$ cat config.mk
export PLATFORM = ihp-sg13g2
export DESIGN_NAME = set_assoc_cache
export DESIGN_NICKNAME = d
export VERILOG_FILES = /design/src/rtl/cache_pkg.sv /design/src/rtl/cache_way.sv /design/src/rtl/set_assoc_cache.sv
export SDC_FILE = /design/constraint.sdc
export NUM_CORES = 1
export LEC_CHECK = 0
export BUFFER_PORTS_ARGS = -buffer_cell sg13g2_buf_2
export CAP_MARGIN = 10
export CORE_MARGIN = 35
export CORE_UTILIZATION = 45
export CTS_BUF_LIST = sg13g2_buf_8
export CTS_CLUSTER_DIAMETER = 120
export DETAILED_ROUTE_END_ITERATION = 12
export PLACE_DENSITY_LB_ADDON = 0.3
export SETUP_SLACK_MARGIN = 0.4
export SYNTH_ARGS = -nofsm -noshare
export SYNTH_HDL_FRONTEND = slang
export SYNTH_SLANG_ARGS = --single-unit
$ cat constraint.sdc
create_clock -name clk -period 2.2 [get_ports clk]
set_clock_uncertainty 0.05 [all_clocks]
set_input_delay 0 -clock clk [delete_from_list [all_inputs] [get_ports clk]]
set_output_delay 0 -clock clk [all_outputs]
set_load 0.01 [all_outputs]
$ cat src/rtl/cache_pkg.sv
// Shared types and constants for the two-way set-associative cache.
// Latency: n/a (declarations only).
// Backpressure: n/a.
package cache_pkg;

    typedef enum logic [1:0] {
        ST_IDLE    = 2'd0,
        ST_COMPARE = 2'd1,
        ST_WBACK   = 2'd2,
        ST_ALLOC   = 2'd3
    } state_e;

    localparam logic MEM_READ  = 1'b0;
    localparam logic MEM_WRITE = 1'b1;

    localparam int STAT_W = 16;

    function automatic logic [STAT_W-1:0] sat_inc(input logic [STAT_W-1:0] v);
        return (&v) ? v : v + 1'b1;
    endfunction

endpackage

$ cat src/rtl/cache_way.sv
// One cache way: per-set valid/dirty/tag/data, combinational read at idx.
// Latency: read is combinational; a write lands on the next rising edge.
// Backpressure: none, writes are always accepted.
module cache_way #(
    parameter int SETS   = 8,
    parameter int IDX_W  = 3,
    parameter int TAG_W  = 7,
    parameter int DATA_W = 20
) (
    input  logic              clk,
    input  logic              rst_n,
    input  logic [IDX_W-1:0]  idx,
    output logic              rd_valid,
    output logic              rd_dirty,
    output logic [TAG_W-1:0]  rd_tag,
    output logic [DATA_W-1:0] rd_data,
    input  logic              wr_en,
    input  logic              wr_dirty,
    input  logic [TAG_W-1:0]  wr_tag,
    input  logic [DATA_W-1:0] wr_data
);

    logic [SETS-1:0]   valid_q, valid_d;
    logic [SETS-1:0]   dirty_q, dirty_d;
    logic [TAG_W-1:0]  tag_q  [SETS];
    logic [TAG_W-1:0]  tag_d  [SETS];
    logic [DATA_W-1:0] data_q [SETS];
    logic [DATA_W-1:0] data_d [SETS];

    assign rd_valid = valid_q[idx];
    assign rd_dirty = dirty_q[idx];
    assign rd_tag   = tag_q[idx];
    assign rd_data  = data_q[idx];

    // Every write installs a valid line; clearing dirty rewrites the same tag/data.
    always_comb begin
        valid_d = valid_q;
        dirty_d = dirty_q;
        tag_d   = tag_q;
        data_d  = data_q;
        if (wr_en) begin
            valid_d[idx] = 1'b1;
            dirty_d[idx] = wr_dirty;
            tag_d[idx]   = wr_tag;
            data_d[idx]  = wr_data;
        end
    end

    always_ff @(posedge clk or negedge rst_n) begin
        if (!rst_n) begin
            valid_q <= '0;
            dirty_q <= '0;
        end else begin
            valid_q <= valid_d;
            dirty_q <= dirty_d;
        end
    end

    always_ff @(posedge clk) begin
        tag_q  <= tag_d;
        data_q <= data_d;
    end

endmodule

$ cat src/rtl/set_assoc_cache.sv
// Two-way set-associative write-back cache, LRU replacement; CACHE_STATS_EN adds hit/miss counters.
// Latency: hit done 1 cycle after accept; miss done 1 cycle after the final mem_ready edge.
// Backpressure: cache_ready low outside IDLE, cpu_req then ignored; mem side waits on mem_ready.
module set_assoc_cache
    import cache_pkg::*;
#(
    parameter int ADDR_W = 10,
    parameter int DATA_W = 20,
    parameter int SETS   = 8
) (
    input  logic              clk,
    input  logic              rst_n,
    input  logic              cpu_req,
    input  logic              cpu_rw,
    input  logic [ADDR_W-1:0] cpu_addr,
    input  logic [DATA_W-1:0] cpu_wdata,
    output logic [DATA_W-1:0] cpu_rdata,
    output logic              cpu_done,
    output logic              cache_ready,
    output logic              mem_req,
    output logic              mem_rw,
    output logic [ADDR_W-1:0] mem_addr,
    output logic [DATA_W-1:0] mem_wdata,
    input  logic [DATA_W-1:0] mem_rdata,
    input  logic              mem_ready
`ifdef CACHE_STATS_EN
    ,
    output logic [STAT_W-1:0] hit_count,
    output logic [STAT_W-1:0] miss_count
`endif
);

    localparam int IDX_W = $clog2(SETS);
    localparam int TAG_W = ADDR_W - IDX_W;

    state_e            state_q, state_d;
    logic              req_rw_q, req_rw_d;
    logic [ADDR_W-1:0] req_addr_q, req_addr_d;
    logic [DATA_W-1:0] req_wdata_q, req_wdata_d;
    logic              victim_q, victim_d;
    logic [SETS-1:0]   lru_q, lru_d;
    logic [DATA_W-1:0] cpu_rdata_q, cpu_rdata_d;
    logic              cpu_done_q, cpu_done_d;
    logic              mem_req_q, mem_req_d;
    logic              mem_rw_q, mem_rw_d;
    logic [ADDR_W-1:0] mem_addr_q, mem_addr_d;
    logic [DATA_W-1:0] mem_wdata_q, mem_wdata_d;

    logic [IDX_W-1:0]  req_idx;
    logic [TAG_W-1:0]  req_tag;
    logic [1:0]        w_valid, w_dirty, hit, way_we;
    logic [TAG_W-1:0]  w_tag  [2];
    logic [DATA_W-1:0] w_data [2];
    logic              wr_dirty;
    logic [TAG_W-1:0]  wr_tag;
    logic [DATA_W-1:0] wr_data;
    logic              hit_way;
    logic              vic;

    assign req_idx = req_addr_q[IDX_W-1:0];
    assign req_tag = req_addr_q[ADDR_W-1:IDX_W];

    for (genvar g = 0; g < 2; g++) begin : g_way
        cache_way #(
            .SETS   (SETS),
            .IDX_W  (IDX_W),
            .TAG_W  (TAG_W),
            .DATA_W (DATA_W)
        ) u_way (
            .clk      (clk),
            .rst_n    (rst_n),
            .idx      (req_idx),
            .rd_valid (w_valid[g]),
            .rd_dirty (w_dirty[g]),
            .rd_tag   (w_tag[g]),
            .rd_data  (w_data[g]),
            .wr_en    (way_we[g]),
            .wr_dirty (wr_dirty),
            .wr_tag   (wr_tag),
            .wr_data  (wr_data)
        );
        assign hit[g] = w_valid[g] && (w_tag[g] == req_tag);
    end

    assign hit_way = hit[1];
    // Fill empty ways in order before evicting the least recently used one.
    assign vic = !w_valid[0] ? 1'b0 : (!w_valid[1] ? 1'b1 : lru_q[req_idx]);

    always_comb begin
        state_d     = state_q;
        req_rw_d    = req_rw_q;
        req_addr_d  = req_addr_q;
        req_wdata_d = req_wdata_q;
        victim_d    = victim_q;
        lru_d       = lru_q;
        cpu_rdata_d = cpu_rdata_q;
        cpu_done_d  = 1'b0;
        mem_req_d   = mem_req_q;
        mem_rw_d    = mem_rw_q;
        mem_addr_d  = mem_addr_q;
        mem_wdata_d = mem_wdata_q;
        way_we      = 2'b00;
        wr_dirty    = 1'b0;
        wr_tag      = req_tag;
        wr_data     = req_wdata_q;

        unique case (state_q)
            ST_IDLE: begin
                if (cpu_req) begin
                    req_rw_d    = cpu_rw;
                    req_addr_d  = cpu_addr;
                    req_wdata_d = cpu_wdata;
                    state_d     = ST_COMPARE;
                end
            end
            ST_COMPARE: begin
                if (|hit) begin
                    if (req_rw_q) begin
                        way_we[hit_way] = 1'b1;
                        wr_dirty        = 1'b1;
                        cpu_rdata_d     = req_wdata_q;
                    end else begin
                        cpu_rdata_d = w_data[hit_way];
                    end
                    lru_d[req_idx] = ~hit_way;
                    cpu_done_d     = 1'b1;
                    state_d        = ST_IDLE;
                end else begin
                    victim_d  = vic;
                    mem_req_d = 1'b1;
                    if (w_valid[vic] && w_dirty[vic]) begin
                        mem_rw_d    = MEM_WRITE;
                        mem_addr_d  = {w_tag[vic], req_idx};
                        mem_wdata_d = w_data[vic];
                        state_d     = ST_WBACK;
                    end else begin
                        mem_rw_d   = MEM_READ;
                        mem_addr_d = req_addr_q;
                        state_d    = ST_ALLOC;
                    end
                end
            end
            ST_WBACK: begin
                if (mem_ready) begin
                    way_we[victim_q] = 1'b1;
                    wr_dirty         = 1'b0;
                    wr_tag           = w_tag[victim_q];
                    wr_data          = w_data[victim_q];
                    mem_rw_d         = MEM_READ;
                    mem_addr_d       = req_addr_q;
                    state_d          = ST_ALLOC;
                end
            end
            ST_ALLOC: begin
                if (mem_ready) begin
                    way_we[victim_q] = 1'b1;
                    wr_dirty         = req_rw_q;
                    wr_data          = req_rw_q ? req_wdata_q : mem_rdata;
                    cpu_rdata_d      = wr_data;
                    lru_d[req_idx]   = ~victim_q;
                    mem_req_d        = 1'b0;
                    cpu_done_d       = 1'b1;
                    state_d          = ST_IDLE;
                end
            end
            default: state_d = ST_IDLE;
        endcase
    end

    always_ff @(posedge clk or negedge rst_n) begin
        if (!rst_n) begin
            state_q     <= ST_IDLE;
            req_rw_q    <= 1'b0;
            req_addr_q  <= '0;
            req_wdata_q <= '0;
            victim_q    <= 1'b0;
            lru_q       <= '0;
            cpu_rdata_q <= '0;
            cpu_done_q  <= 1'b0;
            mem_req_q   <= 1'b0;
            mem_rw_q    <= 1'b0;
            mem_addr_q  <= '0;
            mem_wdata_q <= '0;
        end else begin
            state_q     <= state_d;
            req_rw_q    <= req_rw_d;
            req_addr_q  <= req_addr_d;
            req_wdata_q <= req_wdata_d;
            victim_q    <= victim_d;
            lru_q       <= lru_d;
            cpu_rdata_q <= cpu_rdata_d;
            cpu_done_q  <= cpu_done_d;
            mem_req_q   <= mem_req_d;
            mem_rw_q    <= mem_rw_d;
            mem_addr_q  <= mem_addr_d;
            mem_wdata_q <= mem_wdata_d;
        end
    end

    assign cpu_rdata   = cpu_rdata_q;
    assign cpu_done    = cpu_done_q;
    assign cache_ready = (state_q == ST_IDLE);
    assign mem_req     = mem_req_q;
    assign mem_rw      = mem_rw_q;
    assign mem_addr    = mem_addr_q;
    assign mem_wdata   = mem_wdata_q;

`ifdef CACHE_STATS_EN
    logic              hit_ev, miss_ev;
    logic [STAT_W-1:0] hit_count_q, hit_count_d;
    logic [STAT_W-1:0] miss_count_q, miss_count_d;

    assign hit_ev  = (state_q == ST_COMPARE) && (|hit);
    assign miss_ev = (state_q == ST_COMPARE) && !(|hit);

    always_comb begin
        hit_count_d  = hit_ev  ? sat_inc(hit_count_q)  : hit_count_q;
        miss_count_d = miss_ev ? sat_inc(miss_count_q) : miss_count_q;
    end

    always_ff @(posedge clk or negedge rst_n) begin
        if (!rst_n) begin
            hit_count_q  <= '0;
            miss_count_q <= '0;
        end else begin
            hit_count_q  <= hit_count_d;
            miss_count_q <= miss_count_d;
        end
    end

    assign hit_count  = hit_count_q;
    assign miss_count = miss_count_q;
`endif

endmodule

Word level (Yosys, flattened, before mapping) --
Cells that the tools add are included.
Operators by class: $lt $le $gt $ge 12, reductions and logical operators 19, bitwise logic cells 9, equal/unequal tests 10, muxes and demuxes 101
Operators with widths (number):
- 20-bit 2-to-1 mux | 20
- 160-bit bitwise mux | 2
- 20-bit binary-select mux with 3-bit select | 2
- 56-bit bitwise mux | 2
- 7-bit 2-to-1 mux | 13
- 20-bit one-hot mux with 2 select lines | 2
- 20-bit demux with 3-bit select | 1
- 7-bit binary-select mux with 3-bit select | 2
- 8-bit bitwise mux | 4
- 10-bit 2-to-1 mux | 3
- 1-bit 2-to-1 mux | 24
- 7-bit demux with 3-bit select | 1
- 10-bit one-hot mux with 2 select lines | 1
- 8-bit 2-to-1 mux | 2
- 8-bit bitwise OR | 2
- 8-bit one-hot mux with 2 select lines | 1
- 1-bit binary-select mux with 3-bit select | 5
- 3-bit AND reduction | 5
- 7-bit equality test | 2
- 2-bit 2-to-1 mux | 7
- 2-bit != test (second input constant) | 5
- 1-bit one-hot mux with 2 select lines | 4
- 2-bit one-hot mux with 4 select lines | 1
- 1-bit logical AND | 7
- other kinds (19) | 33
Storage, ports and cells: output and inout port bits 54, register bits after elaboration 559, input port bits 55

Depth between registers and ports, before layout --
Gate-level depths: netlist (run 1).
word-level depth 13, gate-level depth with buffers 16, depth with buffers taken out 8

Hierarchy --
A second synthesis (run 1) with hierarchy kept.
Unflattened totals: cell total of the unflattened synthesis 2066, area, all modules 49905.6 µm²
Modules (own cells, without submodules):
- cache_way at g_way[0].u_way | seq. area each 11365.4 µm², cells an instance 752, area each 19572.1 µm², instances 1
- cache_way at g_way[1].u_way | seq. area each 11365.4 µm², cells an instance 724, area each 19558.6 µm², instances 1
- set_assoc_cache | seq. area each 4653.9 µm², cells an instance 590, area each 10774.9 µm², instances 1

Worst setup path before layout (run 1) --
No wires, ideal clock.
path type register -> register, start register req_addr_q[1], end register g_way[1].u_way.data_q[117] in the netlist's numbering, setup time 0.118 ns, cell stages (with the launch flop) 15, data arrival time 1.841 ns, required time 2.032 ns, slack 0.191 ns, buffers on the path 6, clock period less this slack 2.009 ns, cell sequence dfrbpq_1 buf_8 mux2_1 a21o_1 a221oi_1 xor2_1 and4_1 buf_8 nand4_1 buf_4 a21o_1 buf_4 buf_16 buf_16 mux2_1
Between the ends: word-level cells in the longest chain between the ends 13, elaborated cells on any way between the ends 41
RTL lines:
- from (decl) | line set_assoc_cache.sv:38 | logic [ADDR_W-1:0] req_addr_q, req_addr_d;
- from (signal assigned) | line set_assoc_cache.sv:187 | req_addr_q <= req_addr_d;
- 3-bit inverter with 4-bit output (implied by the code) | line cache_way.sv:32, cache_way.sv:33, cache_way.sv:45
- 7-bit binary-select mux with 3-bit select | line cache_way.sv:32 | assign rd_tag = tag_q[idx];
- 7-bit 2-to-1 mux (implied by the code) (2 in series) | line cache_way.sv:32
- 7-bit equality test | line set_assoc_cache.sv:82 | assign hit[g] = w_valid[g] && (w_tag[g] == req_tag);
- 1-bit logical AND | line set_assoc_cache.sv:82
- 1-bit by 2-bit less-than comparator with 1-bit output (implied by the code) or 1-bit greater-or-equal comparator (tied branches) | line set_assoc_cache.sv:119 | way_we[hit_way] = 1'b1;
- 1-bit logical AND (implied by the code) | line set_assoc_cache.sv:119
- 1-bit 2-to-1 mux (implied by the code) | line set_assoc_cache.sv:119
- 1-bit demux with 1-bit select | line set_assoc_cache.sv:119
- 2-bit 2-to-1 mux | line set_assoc_cache.sv:118 | if (req_rw_q) begin
- 2-bit 2-to-1 mux | line set_assoc_cache.sv:117 | if (|hit) begin
- 2-bit one-hot mux with 2 select lines | line set_assoc_cache.sv:107 | unique case (state_q)
- to (signal assigned) | line cache_way.sv:61 | data_q <= data_d;
- to (decl) | line cache_way.sv:27 | logic [DATA_W-1:0] data_q [SETS];
Parallel ways exist; a longest one is shown, timed or not. The select of a mux whose other input is x is not followed. A chain may end at the register's enable or synchronous reset.

Worst setup path in the final report (run 1) --
start register req_addr_q[1], end register cpu_rdata_q[17] (netlist: cpu_rdata[17])
Between the ends: word-level cells in the longest chain between the ends 13, elaborated cells on any way between the ends 31
RTL lines:
- 3-bit inverter with 4-bit output (implied by the code) | line cache_way.sv:32, cache_way.sv:33
- 7-bit binary-select mux with 3-bit select | line cache_way.sv:32
- 7-bit 2-to-1 mux (implied by the code) (2 in series) | line cache_way.sv:32
- 7-bit equality test | line set_assoc_cache.sv:82
- 1-bit logical AND | line set_assoc_cache.sv:82
- 1-bit inverter with 2-bit output (implied by the code) | line set_assoc_cache.sv:123 | cpu_rdata_d = w_data[hit_way];
- 20-bit 2-to-1 mux (implied by the code) (3 in series) | line set_assoc_cache.sv:123
- 20-bit 2-to-1 mux | line set_assoc_cache.sv:118
- 20-bit 2-to-1 mux | line set_assoc_cache.sv:117
- 20-bit one-hot mux with 2 select lines | line set_assoc_cache.sv:107
- to (signal assigned) | line set_assoc_cache.sv:191 | cpu_rdata_q <= cpu_rdata_d;
- to (decl) | line set_assoc_cache.sv:42 | logic [DATA_W-1:0] cpu_rdata_q, cpu_rdata_d;
Parallel ways exist; a longest one is shown, timed or not. The select of a mux whose other input is x is not followed.

==> run summary, run 1 <==
outcome = complete, but fails checks
failing checks = fanout limit, setup timing
Rows = 88
Pleak = 3500 nW
internal power = 33.5 mW
gp weighted congestion = 0.546
crit path DAT = 2.72 ns
Flop pwr share = 44.8%
first-pass GRT wire length = 177000 µm
final setup margin = -0.298 ns
HP Class = input port to register
Sw Pwr = 13.7 mW
die area = 0.165 mm²
max-fanout violation count = 1
CORE AREA = 0.112 mm²
DRC violations left = 0
Slowest cell on crit path = nand4_1
setup TNS = -105.98 ns
Synth warnings = 1
Hold Violations, Final = 0
total wire length = 123000 µm
DP Cell Count = 3055
fmax = 400 MHz
GRT Util Overall = 9.35%
DRT Pass-1 Iters = 5
Final setup viols = 525
pwr dens = 717 mW/mm²
Global Route Metal2 Usage = 21.6%
Cell variety after synth = 37
synthesized area = 0.0510 mm²
Antenna Violating Nets Remaining = 0
fraction of layout cells with a size suffix above 1 = 18.6%
GR Metal3 Demand/Resource = 15.7%
clock root cell = buf_8
worst vdd ir = 11.8 mV
Metal4 Use GR = 0.696%
Tapcell Cnt = 0
Top delay family on crit path = buffers and inverters
number of top-level pins = 109
RSZ-0062 raised after global routing = true
Largest stage delay, worst path = 0.20 ns
kind of critical path = register to register
post-detail-place hpwl = 92400 µm
drt first-iter violations = 1275
Reg clk slew, reported paths = 0.03 ns
Seq/Total Area, Yosys = 53.7%
Max-cap violations = 0
Filler cells = 5332
CP required = 2.43 ns
clock sink count = 559
Worst-Margin Slew = 0.430 ns
pin count of the biggest net entering global routing = 17
total number of vias = 21200
Critical Path End Type = register
nets = 3377
Avg Inst Size Synth = 22.8 µm²
IO Port Bufs = 108
Area Overhead vs Synth = 29.1%
Clock power frac = 12.5%
DR WL/cell = 36.8 µm
crit path buf inv count = 13
crit share post-route = 114%
total CTS buffers = 87
Comb pwr share = 42.8%
CTS Buffer Depth = 3
sw frac = 29.1%
Post-Syn Instances = 2241
crit path launch type = register
shortest period the worst path allows = 2.50 ns
ANT cells = 0
CTS tree = built
initial antenna violation count = 0
Final Max Tran Viols = 0
global route hottest layer = Metal2
Die Wd = 407 µm
die height = 407 µm
Max FO, Critical Path = 8
number of global-route vias before repair = 22100
Post-Layout Cell Count = 3331
total global routing overflow = 0
Synth Register Bits = 559
drt via density = 6.35
Starting Density = 45.6%
clock insertion delay at the later pin of the skew report = 0.40 ns
H-tree depth = 4
Slew headroom = 82.8%
cells along the critical path = buf_8 -> buf_16 -> and2_2 -> buf_8 -> a22oi_1 -> nand4_1 -> xnor2_1 -> buf_1 -> buf_1 -> buf_1 -> buf_1 -> nand4_1 -> buf_4 -> buf_2 -> buf_8 -> buf_8 -> buf_16 -> buf_2 -> nand2_1 -> nand4_1 -> mux2_1
==> power groups by stage <==
stage	Sequential, mW	Clock (mW)	Combinational (mW)
after floorplan	20.5	0	11.5
after global placement	21.1	0	17.8
after detailed placement	21.2	0	18.1
after CTS	21.1	5.88	19.4
after global routing	21.4	6.26	21.6
final	21.1	5.88	20.2
==> state kept, by name, indices dropped and copies added (netlist names) <==
| name | count |
|---|---|
| g_way.u_way.tag_q | 112 |
| cpu_done | 1 |
| mem_req | 1 |
| g_way.u_way.valid_q | 16 |
| req_rw_q | 1 |
| state_q | 2 |
| mem_wdata | 20 |
| mem_addr | 10 |
| g_way.u_way.data_q | 320 |
| mem_rw | 1 |
| req_wdata_q | 20 |
| lru_q | 8 |
| g_way.u_way.dirty_q | 16 |
| victim_q | 1 |
| cpu_rdata | 20 |
| req_addr_q | 10 |
==> what timing repair did <==
action,in CTS,in global routing
endpoints found under the setup margin,528,544
hold endpoints to repair,67,2
hold buffers,57,1
pin swaps,28,20
setup buffers,81,39
gates resized for setup,149,99
==> layout make-up <==
type	count	area (µm²)	share of cell area (%)
clock buffers	97	2290	3.48
clock inverters	1	5.44	0.00827
flip-flops and latches	559	27400	41.6
inverters	24	140	0.212
tie cells	432	3140	4.76
multi-input cells	1403	20400	30.9
repair buffers	815	12500	19.0
==> layout by cell type (no fill, tap or decap), types with 4 or more instances in the layout <==
master	instances
a21o_1	15
a21oi_1	46
a21oi_2	14
a221oi_1	42
a22oi_1	99
and2_1	33
and2_2	4
and3_1	7
buf_1	290
buf_16	84
buf_2	206
buf_4	44
buf_8	230
dfrbpq_1	556
dlygate4sd3_1	58
inv_1	22
mux2_1	640
mux4_1	40
nand2_1	110
nand2b_1	18
nand3_1	24
nand3b_1	8
nand4_1	39
nor2_1	56
nor2b_1	31
nor2b_2	6
nor3_1	6
nor3_2	11
o21ai_1	94
or2_1	25
or4_1	7
tiehi	432
xnor2_1	11
==> path summary, 6_finish.rpt <==
kind | from | cells past startpoint | slack, ns | to
max | req_addr_q[1] | 21 | -0.30 | cpu_rdata[17]
min | cpu_addr[3] | 3 | 0.12 | req_addr_q[3]
max reg2reg | req_addr_q[1] | 21 | -0.30 | cpu_rdata[17]
min reg2reg | g_way[1].u_way.valid_q[2] | 1 | 0.25 | g_way[1].u_way.valid_q[2]
max in group asynchronous | rst_n | 5 | 1.13 | mem_addr[7]
min in group asynchronous | rst_n | 2 | 0.23 | req_rw_q
==> metal layers <==
| layer | up-vias | wire length, µm |
|---|---|---|
| Metal1 | 10300 | - |
| Metal2 | 10200 | 60900 |
| Metal3 | 666 | 55800 |
| Metal4 | 10 | 5870 |
| Metal5 | - | 64 |
==> kinds of logic (layout without fill, tap and decap cells) <==
family	count (synthesis)	count (layout)	synth area share (%)
multiplexers	680	680	25.8
flip-flops	559	559	53.7
AND/OR/NAND/NOR	396	396	7.00
AO/OA/AOI/OAI	313	313	6.58
buffers and inverters	278	937	6.54
XOR/XNOR	14	14	0.399
other	1	432	0.0142
==> stage by stage <==
stage | hold WS, ns | util (%) | total power [mW] | area, µm² | setup slack [ns]
final | 0.118 | 58.8 | 47.2 | 65800 | -0.298
after global routing | 0.0278 | 58.8 | 49.2 | 65800 | -0.378
after CTS | 0.0283 | 57.3 | 46.3 | 64200 | -0.195
after detailed placement | 0.145 | 52.9 | 39.3 | 59200 | -0.427
after global placement | 0.145 | 52.9 | 38.8 | 59200 | -0.380
after floorplan | 0.0470 | - | 32.0 | 54900 | 0.203
==> tightest hold or removal path, delay by kind of cell <==
family                 cells  cell delay [ns]
multiplexers               1             0.08
buffers and inverters      2             0.41
==> cells in the mapped netlist <==
| library cell | instances | share of area (%) |
|---|---|---|
| mux4_1 | 40 | 3.0 |
| a21o_1 | 18 | 0.45 |
| tiehi | 1 | 0.014 |
| nand2b_2 | 1 | 0.028 |
| buf_8 | 45 | 2.1 |
| a21oi_1 | 52 | 0.93 |
| nor2b_1 | 35 | 0.62 |
| buf_16 | 4 | 0.36 |
| nor3_1 | 7 | 0.12 |
| or3_1 | 1 | 0.025 |
| nor2_2 | 1 | 0.021 |
| and4_1 | 3 | 0.085 |
| nor3_2 | 10 | 0.32 |
| and3_1 | 7 | 0.17 |
| nand2_1 | 112 | 1.6 |
| inv_1 | 24 | 0.26 |
| or2_1 | 25 | 0.44 |
| nor2_1 | 58 | 0.83 |
| buf_4 | 44 | 1.3 |
| nand4_1 | 39 | 0.83 |
| nand3b_1 | 8 | 0.20 |
| nor2b_2 | 2 | 0.050 |
| xnor2_1 | 11 | 0.31 |
| mux2_1 | 640 | 23 |
| or4_1 | 7 | 0.20 |
| dfrbpq_1 | 559 | 54 |
| o21ai_1 | 94 | 1.7 |
| a22oi_1 | 99 | 2.1 |
| nand2b_1 | 18 | 0.32 |
| xor2_1 | 3 | 0.085 |
| a221oi_1 | 42 | 1.2 |
| a21oi_2 | 8 | 0.23 |
| nand3_1 | 24 | 0.43 |
| buf_2 | 84 | 1.5 |
| and2_1 | 37 | 0.66 |
| nor4_2 | 1 | 0.043 |
| buf_1 | 77 | 1.1 |
Note: power is estimated with default switching activity, not from simulation.
==> run 2, diff against run 1 <==
--- a/config.mk
+++ b/config.mk
@@ -13,7 +13,7 @@
 export CTS_CLUSTER_DIAMETER = 120
 export DETAILED_ROUTE_END_ITERATION = 12
 export PLACE_DENSITY_LB_ADDON = 0.3
-export SETUP_SLACK_MARGIN = 0.4
+export SETUP_SLACK_MARGIN = 0.5
 export SYNTH_ARGS = -nofsm -noshare
 export SYNTH_HDL_FRONTEND = slang
 export SYNTH_SLANG_ARGS = --single-unit
==> run 2 against run 1 <==
  * The flow still finishes with violations (fanout limit, setup timing)
  * Critical path depth decreased by 5
  * Sequential share of layout area decreased by 0.33 points
  * Power about the same
  * First-iteration DRC count increased by 1.4%
  * Clock power about the same
  * Flip-flop and latch count unchanged
  * Register-to-register slack improved by 0.05 ns
  * Via count decreased by 0.45%
  * Cell area increased by 0.80%
  * Non-clock buffer count increased by 24
  * Fmax increased by 1.9%
  * Hold slack improved by 0.0095 ns
  * Critical path type unchanged
==> run summary, run 2 (synthesis results as in run 1) <==
outcome = complete, but fails checks
failing checks = fanout limit, setup timing
Starting Density = 45.6%
Power Total = 47.1 mW
setup TNS = -50.94 ns
die height = 407 µm
Antenna Violating Nets Remaining = 0
CTS tree = built
IO Port Bufs = 108
worst vdd ir = 17.4 mV
number of top-level pins = 109
GRT Util Overall = 9.42%
RSZ-0062 raised after global routing = true
clock insertion delay at the later pin of the skew report = 0.40 ns
area post-placement = 0.0590 mm²
Worst-Margin Slew = 0.654 ns
nets = 3401
total number of vias = 21100
cell area after layout = 0.0663 mm²
Critical Path End Type = register
crit path DAT = 2.68 ns
final hold slack = 0.128 ns
drt via density = 6.28
initial antenna violation count = 0
Top Registers = g_way.u_way.data_q (320), g_way.u_way.tag_q (112)
Max FO, Critical Path = 8
Setup Slack @ Placement = -0.444 ns
crit share post-route = 111%
post-layout util = 59.3%
HP Class = input port to register
Final Max Tran Viols = 0
Tapcell Cnt = 0
CP required = 2.42 ns
pwr dens = 711 mW/mm²
Pleak = 3480 nW
pin count of the biggest net entering global routing = 17
Post-Layout Cell Count = 3355
total CTS buffers = 87
max FFs per register = 320
number of global-route vias before repair = 22100
total wire length = 123000 µm
wire length on Metal3 = 56600 µm
CTS Buffer Depth = 3
DP Cell Count = 3069
DRC violations left = 0
Die Wd = 407 µm
H-tree depth = 4
Reg clk slew, reported paths = 0.04 ns
clock root cell = buf_8
final setup margin = -0.251 ns
CORE AREA = 0.112 mm²
die area = 0.165 mm²
Filler cells = 5294
Area Overhead vs Synth = 30.1%
fmax = 408 MHz
ANT cells = 0
Final setup viols = 517
DR WL/cell = 36.6 µm
fraction of layout cells with a size suffix above 1 = 19.3%
most frequent cells in the layout = mux2_1 (640), dfrbpq_1 (556), tiehi (432), buf_1 (279), buf_8 (253)
Rows = 88
drt first-iter violations = 1293
kind of critical path = register to register
Max-cap violations = 0
commonest non-fill, non-tap cell in the layout = mux2_1
FF/Latch Area = 0.0274 mm²
Multi-input gate area = 0.0203 mm²
max-fanout violation count = 1
Largest Register = g_way.u_way.data_q
post-detail-place hpwl = 93300 µm
shortest period the worst path allows = 2.45 ns
clock sink count = 559
wire length on Metal4 = 5160 µm
Hold Violations, Final = 0
crit path launch type = register
gp weighted congestion = 0.542
WL Metal2 = 60900 µm
Slew headroom = 73.9%
total global routing overflow = 0
first-pass GRT wire length = 178000 µm
DRT Pass-1 Iters = 4
run 2: cell count changes in the layout (fill, tap and decap cells not counted), moves of 5 or more:
cell	previous run	this run
buf_1	290	279
buf_2	206	211
buf_8	230	253
buf_4	44	53
run 2: timing repair:
action                                  in CTS  in global routing
endpoints found under the setup margin     528                536
hold buffers                                57                  1
pin swaps                                   29                 21
gates resized for setup                    238                 72
setup buffers                               81                 49
hold endpoints to repair                    76                  1
run 2: power breakdown:
group,internal (mW),switching (mW)
sequential,19.4,1.68
clock,3.24,2.62
combinational,10.8,9.38
total,33.5,13.7
run 2: final cells by class:
cell class                 count  share of cell area, %
clock buffer                  97                   3.45
clock inverter                 1                0.00821
inverter                      24                  0.200
multi-input combinational   1403                   30.7
sequential                   559                   41.3
tie                          432                   4.73
timing repair buffer         839                   19.7
run 2: path summary, 6_finish.rpt:
path                                           start                         to  slack, ns  cells past startpoint
max                                    req_addr_q[1]              mem_wdata[15]      -0.25                     16
min                                    cpu_wdata[18]            req_wdata_q[18]       0.13                      3
max reg2reg                            req_addr_q[1]              mem_wdata[15]      -0.25                     16
min reg2reg                g_way[0].u_way.valid_q[1]  g_way[0].u_way.valid_q[1]       0.25                      1
max in group asynchronous                      rst_n              mem_wdata[17]       1.18                      5
min in group asynchronous                      rst_n            req_wdata_q[16]       0.27                      3
run 2: metal layers:
layer | vias up | GRT usage, % | share of wire (%)
Metal4 | 14 | 0.471 | 4.2
Metal5 | - | 0 | 0.088
Metal1 | 10400 | - | -
Metal2 | 10000 | 21.8 | 50
Metal3 | 677 | 15.9 | 46
run 2: worst max-delay path, cell delays in order (launching register included):
cell and delay, ns:
dfrbpq_2 0.20, buf_8 0.10, buf_8 0.08, buf_16 0.07
buf_8 0.07, mux4_1 0.22, mux2_1 0.15, xor2_1 0.10
nor4_2 0.06, buf_2 0.09, buf_2 0.08, a221oi_1 0.21
nand4_1 0.36, buf_8 0.19, buf_8 0.09, buf_16 0.07
mux2_1 0.14
==> run 3, diff against run 2 <==
--- a/config.mk
+++ b/config.mk
@@ -8,7 +8,7 @@
 export BUFFER_PORTS_ARGS = -buffer_cell sg13g2_buf_2
 export CAP_MARGIN = 10
 export CORE_MARGIN = 35
-export CORE_UTILIZATION = 45
+export CORE_UTILIZATION = 30
 export CTS_BUF_LIST = sg13g2_buf_8
 export CTS_CLUSTER_DIAMETER = 120
 export DETAILED_ROUTE_END_ITERATION = 12
@@ -16,4 +16,6 @@
 export SETUP_SLACK_MARGIN = 0.5
 export SYNTH_ARGS = -nofsm -noshare
 export SYNTH_HDL_FRONTEND = slang
+export SYNTH_HIERARCHICAL = 1
 export SYNTH_SLANG_ARGS = --single-unit
+export TNS_END_PERCENT = 1
==> run 3 against run 2 <==
  * The flow still finishes with violations (fanout limit, setup timing)
  * Global-route usage down 2.8 points
  * Register-to-register slack about the same
  * Power down 4.1%
  * Wire length down 3.2%
  * Cell count down 8.6%
  * Critical endpoint is now g_way[0].u_way/data_q[131]
  * Largest cell class unchanged
==> run summary, run 3 <==
Synth top cells by count = mux2_1 (692), dfrbpq_1 (559), buf_1 (95), a22oi_1 (83), o21ai_1 (83)
kind of critical path = register to register
fraction of layout cells with a size suffix above 1 = 17.3%
Comb pwr share = 39.6%
Setup Slack @ Placement = -0.401 ns
total wire length = 119000 µm
clock insertion delay at the later pin of the skew report = 0.39 ns
CP required = 2.42 ns
largest family of logic cells by synthesized area = multiplexers
Hold Path Cell Cnt = 4
Critical Path End Type = register
Yosys top cell area share = 54.9%
drt first-iter violations = 735
commonest non-fill, non-tap cell in the layout = mux2_1
Multi-input gate area = 0.0199 mm²
gp weighted congestion = 0.474
XOR/XNOR Fraction of Synth Area = 0.407%
Crit Reg-Reg Startpoint = req_addr_q[1]
Starting Density = 30.3%
DRC violations left = 0
Sw Pwr = 12.7 mW
Avg Inst Size Synth = 24.2 µm²
Max FO, Critical Path = 8
die area = 0.228 mm²
wire length on Metal4 = 2050 µm
setup TNS = -79.27 ns
Seq/Total Area, Yosys = 54.9%
number of global-route vias before repair = 20500
Hold Violations, Final = 0
Clock power frac = 13.1%
top_reg_cell synth = dfrbpq_1
Synth Register Bits = 559
Synth warnings = 5
Tapcell Cnt = 0
Hold Crit Start = mem_rdata[19]
GRT Util Overall = 6.63%
Max-cap violations = 0
crit path launch type = register
worst vdd ir = 10.2 mV
RSZ-0062 raised after global routing = true
cell area after layout = 0.0618 mm²
Slew headroom = 76.3%
first-pass GRT wire length = 171000 µm
CTS tree = built
CP startpoint = req_addr_q[1]
max-fanout violation count = 1
Cell variety after synth = 38
fraction of the mapped netlist area in simple logic gates = 4.47%
outcome = complete, but fails checks
IO Port Bufs = 108
Antenna Violating Nets Remaining = 0
Flop pwr share = 47.3%
Final Max Tran Viols = 0
Worst-Margin Slew = 0.593 ns
HP Class = input port to register
shortest period the worst path allows = 2.45 ns
pin count of the biggest net entering global routing = 17
H-tree depth = 4
DRT Pass-1 Iters = 4
wire length on Metal3 = 54400 µm
Filler cells = 9953
WL Metal2 = 62400 µm
drt via density = 6.12
Post-Syn Instances = 2066
die height = 478 µm
CTS Buffer Depth = 3
initial antenna violation count = 0
number of top-level pins = 109
max FFs per register = 320
most frequent cells in the layout = mux2_1 (688), dfrbpq_1 (556), tiehi (432), buf_1 (260)
crit share post-route = 112%
Synth area leader = dfrbpq_1
Largest Register = g_way.u_way/data_q
mux cell area share after synthesis = 29.0%
total number of vias = 18800
post-detail-place hpwl = 92500 µm
internal power = 32.5 mW
Worst R2R Path Depth = 17
sw frac = 28.1%
DR WL/cell = 38.8 µm
Reg clk slew, reported paths = 0.03 ns
top-count cell post-synth = mux2_1
DP Cell Count = 2880
crit path DAT = 2.68 ns
synthesized area = 0.0499 mm²
Post-Layout Cell Count = 3065
total CTS buffers = 87
Die Wd = 478 µm
nets = 3111
Compound-Gate Fraction of Synth Area = 5.81%
clock root cell = buf_8
total global routing overflow = 0
area post-placement = 0.0575 mm²
final setup margin = -0.255 ns
pwr dens = 732 mW/mm²
Top Registers = g_way.u_way/data_q (320), g_way.u_way/tag_q (112)
FF/Latch Area = 0.0274 mm²
Pleak = 6900 nW
failing checks = fanout limit, setup timing
CORE AREA = 0.165 mm²
clock sink count = 559
post-layout util = 37.5%
ANT cells = 0
Final setup viols = 513
fmax = 407 MHz
Synth area leaders = dfrbpq_1 (55%), mux2_1 (25%), mux4_1 (3.8%)
Rows = 107
Area Overhead vs Synth = 23.7%
[run 3: cell types whose count changed in the layout (fill, tap and decap cells not counted), moves of 35 or more]
cell	before	now
nand2_1	112	24
buf_8	253	193
buf_16	82	31
mux2_1	640	688
nand2b_1	18	54
nand4_1	39	4
[run 3: worst paths after layout]
path / end / slack, ns
max: g_way[0].u_way/data_q[131] / -0.25
min: cpu_rdata[19] / 0.04
max reg2reg: g_way[0].u_way/data_q[131] / -0.25
min reg2reg: g_way[1].u_way/valid_q[0] / 0.25
max in group asynchronous: cpu_rdata[18] / 1.14
min in group asynchronous: req_wdata_q[3] / 0.24
[run 3: kinds of logic (layout without fill, tap and decap cells)]
logic type,Yosys count,after routing
DFF,559,559
other,2,432
buffers and inverters,237,806
AOI/OAI and AO/OA,269,269
muxes,742,742
xor gates and xnor gates,14,14
and+or+nand+nor,243,243
[run 3: timing repair]
item                                   CTS  global route
gates resized for setup                 89            37
pin swaps                               25            15
hold buffers                            50             0
setup endpoints to repair              528           528
endpoints found under the hold margin   51             0
setup buffers                           20            17
[run 3: routing by layer]
metal   GRT usage, %  part of all wire, %  up-vias
Metal5             0                    0        -
Metal4         0.176                  1.7        0
Metal3          11.2                   46      251
Metal2          15.6                   53     8974
Metal1             -                    -     9545
[run 3: power groups by stage]
stage,Sequential (mW),Combinational (mW),Clock (mW)
after detailed placement,21.5,17.2,0
after CTS,21.4,17.8,5.99
after floorplan,20.9,11.2,0
after global placement,21.4,17.1,0
after global routing,21.7,19.3,6.36
final,21.4,17.9,5.94
[run 3: worst max-delay path, cell delays in order (launching register included)]
cell,delay [ns]
dfrbpq_2,0.21
buf_4,0.12
buf_1,0.08
mux2_1,0.16
a22oi_1,0.08
a21o_1,0.12
nand3_1,0.16
xnor2_1,0.12
and4_1,0.18
nand3_1,0.13
o21ai_1,0.11
buf_2,0.12
nand2_2,0.09
nor3_2,0.13
buf_2,0.13
buf_8,0.09
buf_16,0.08
mux2_1,0.16
[run 3: area by class of cell]
class / count / area share (%)
inverters: 26 / 0.256
clock buffers: 97 / 3.70
multi-input cells: 1268 / 32.2
tie cells: 432 / 5.08
flip-flops and latches: 559 / 44.4
repair buffers: 682 / 14.4
clock inverters: 1 / 0.00881
[run 3: through the flow]
stage,total power [mW],hold slack (ns)
floorplan,32.1,0.0470
global placement,38.4,0.140
finish,45.2,0.0360
CTS,45.2,0.00374
global route,47.4,0.00726
detailed placement,38.8,0.140
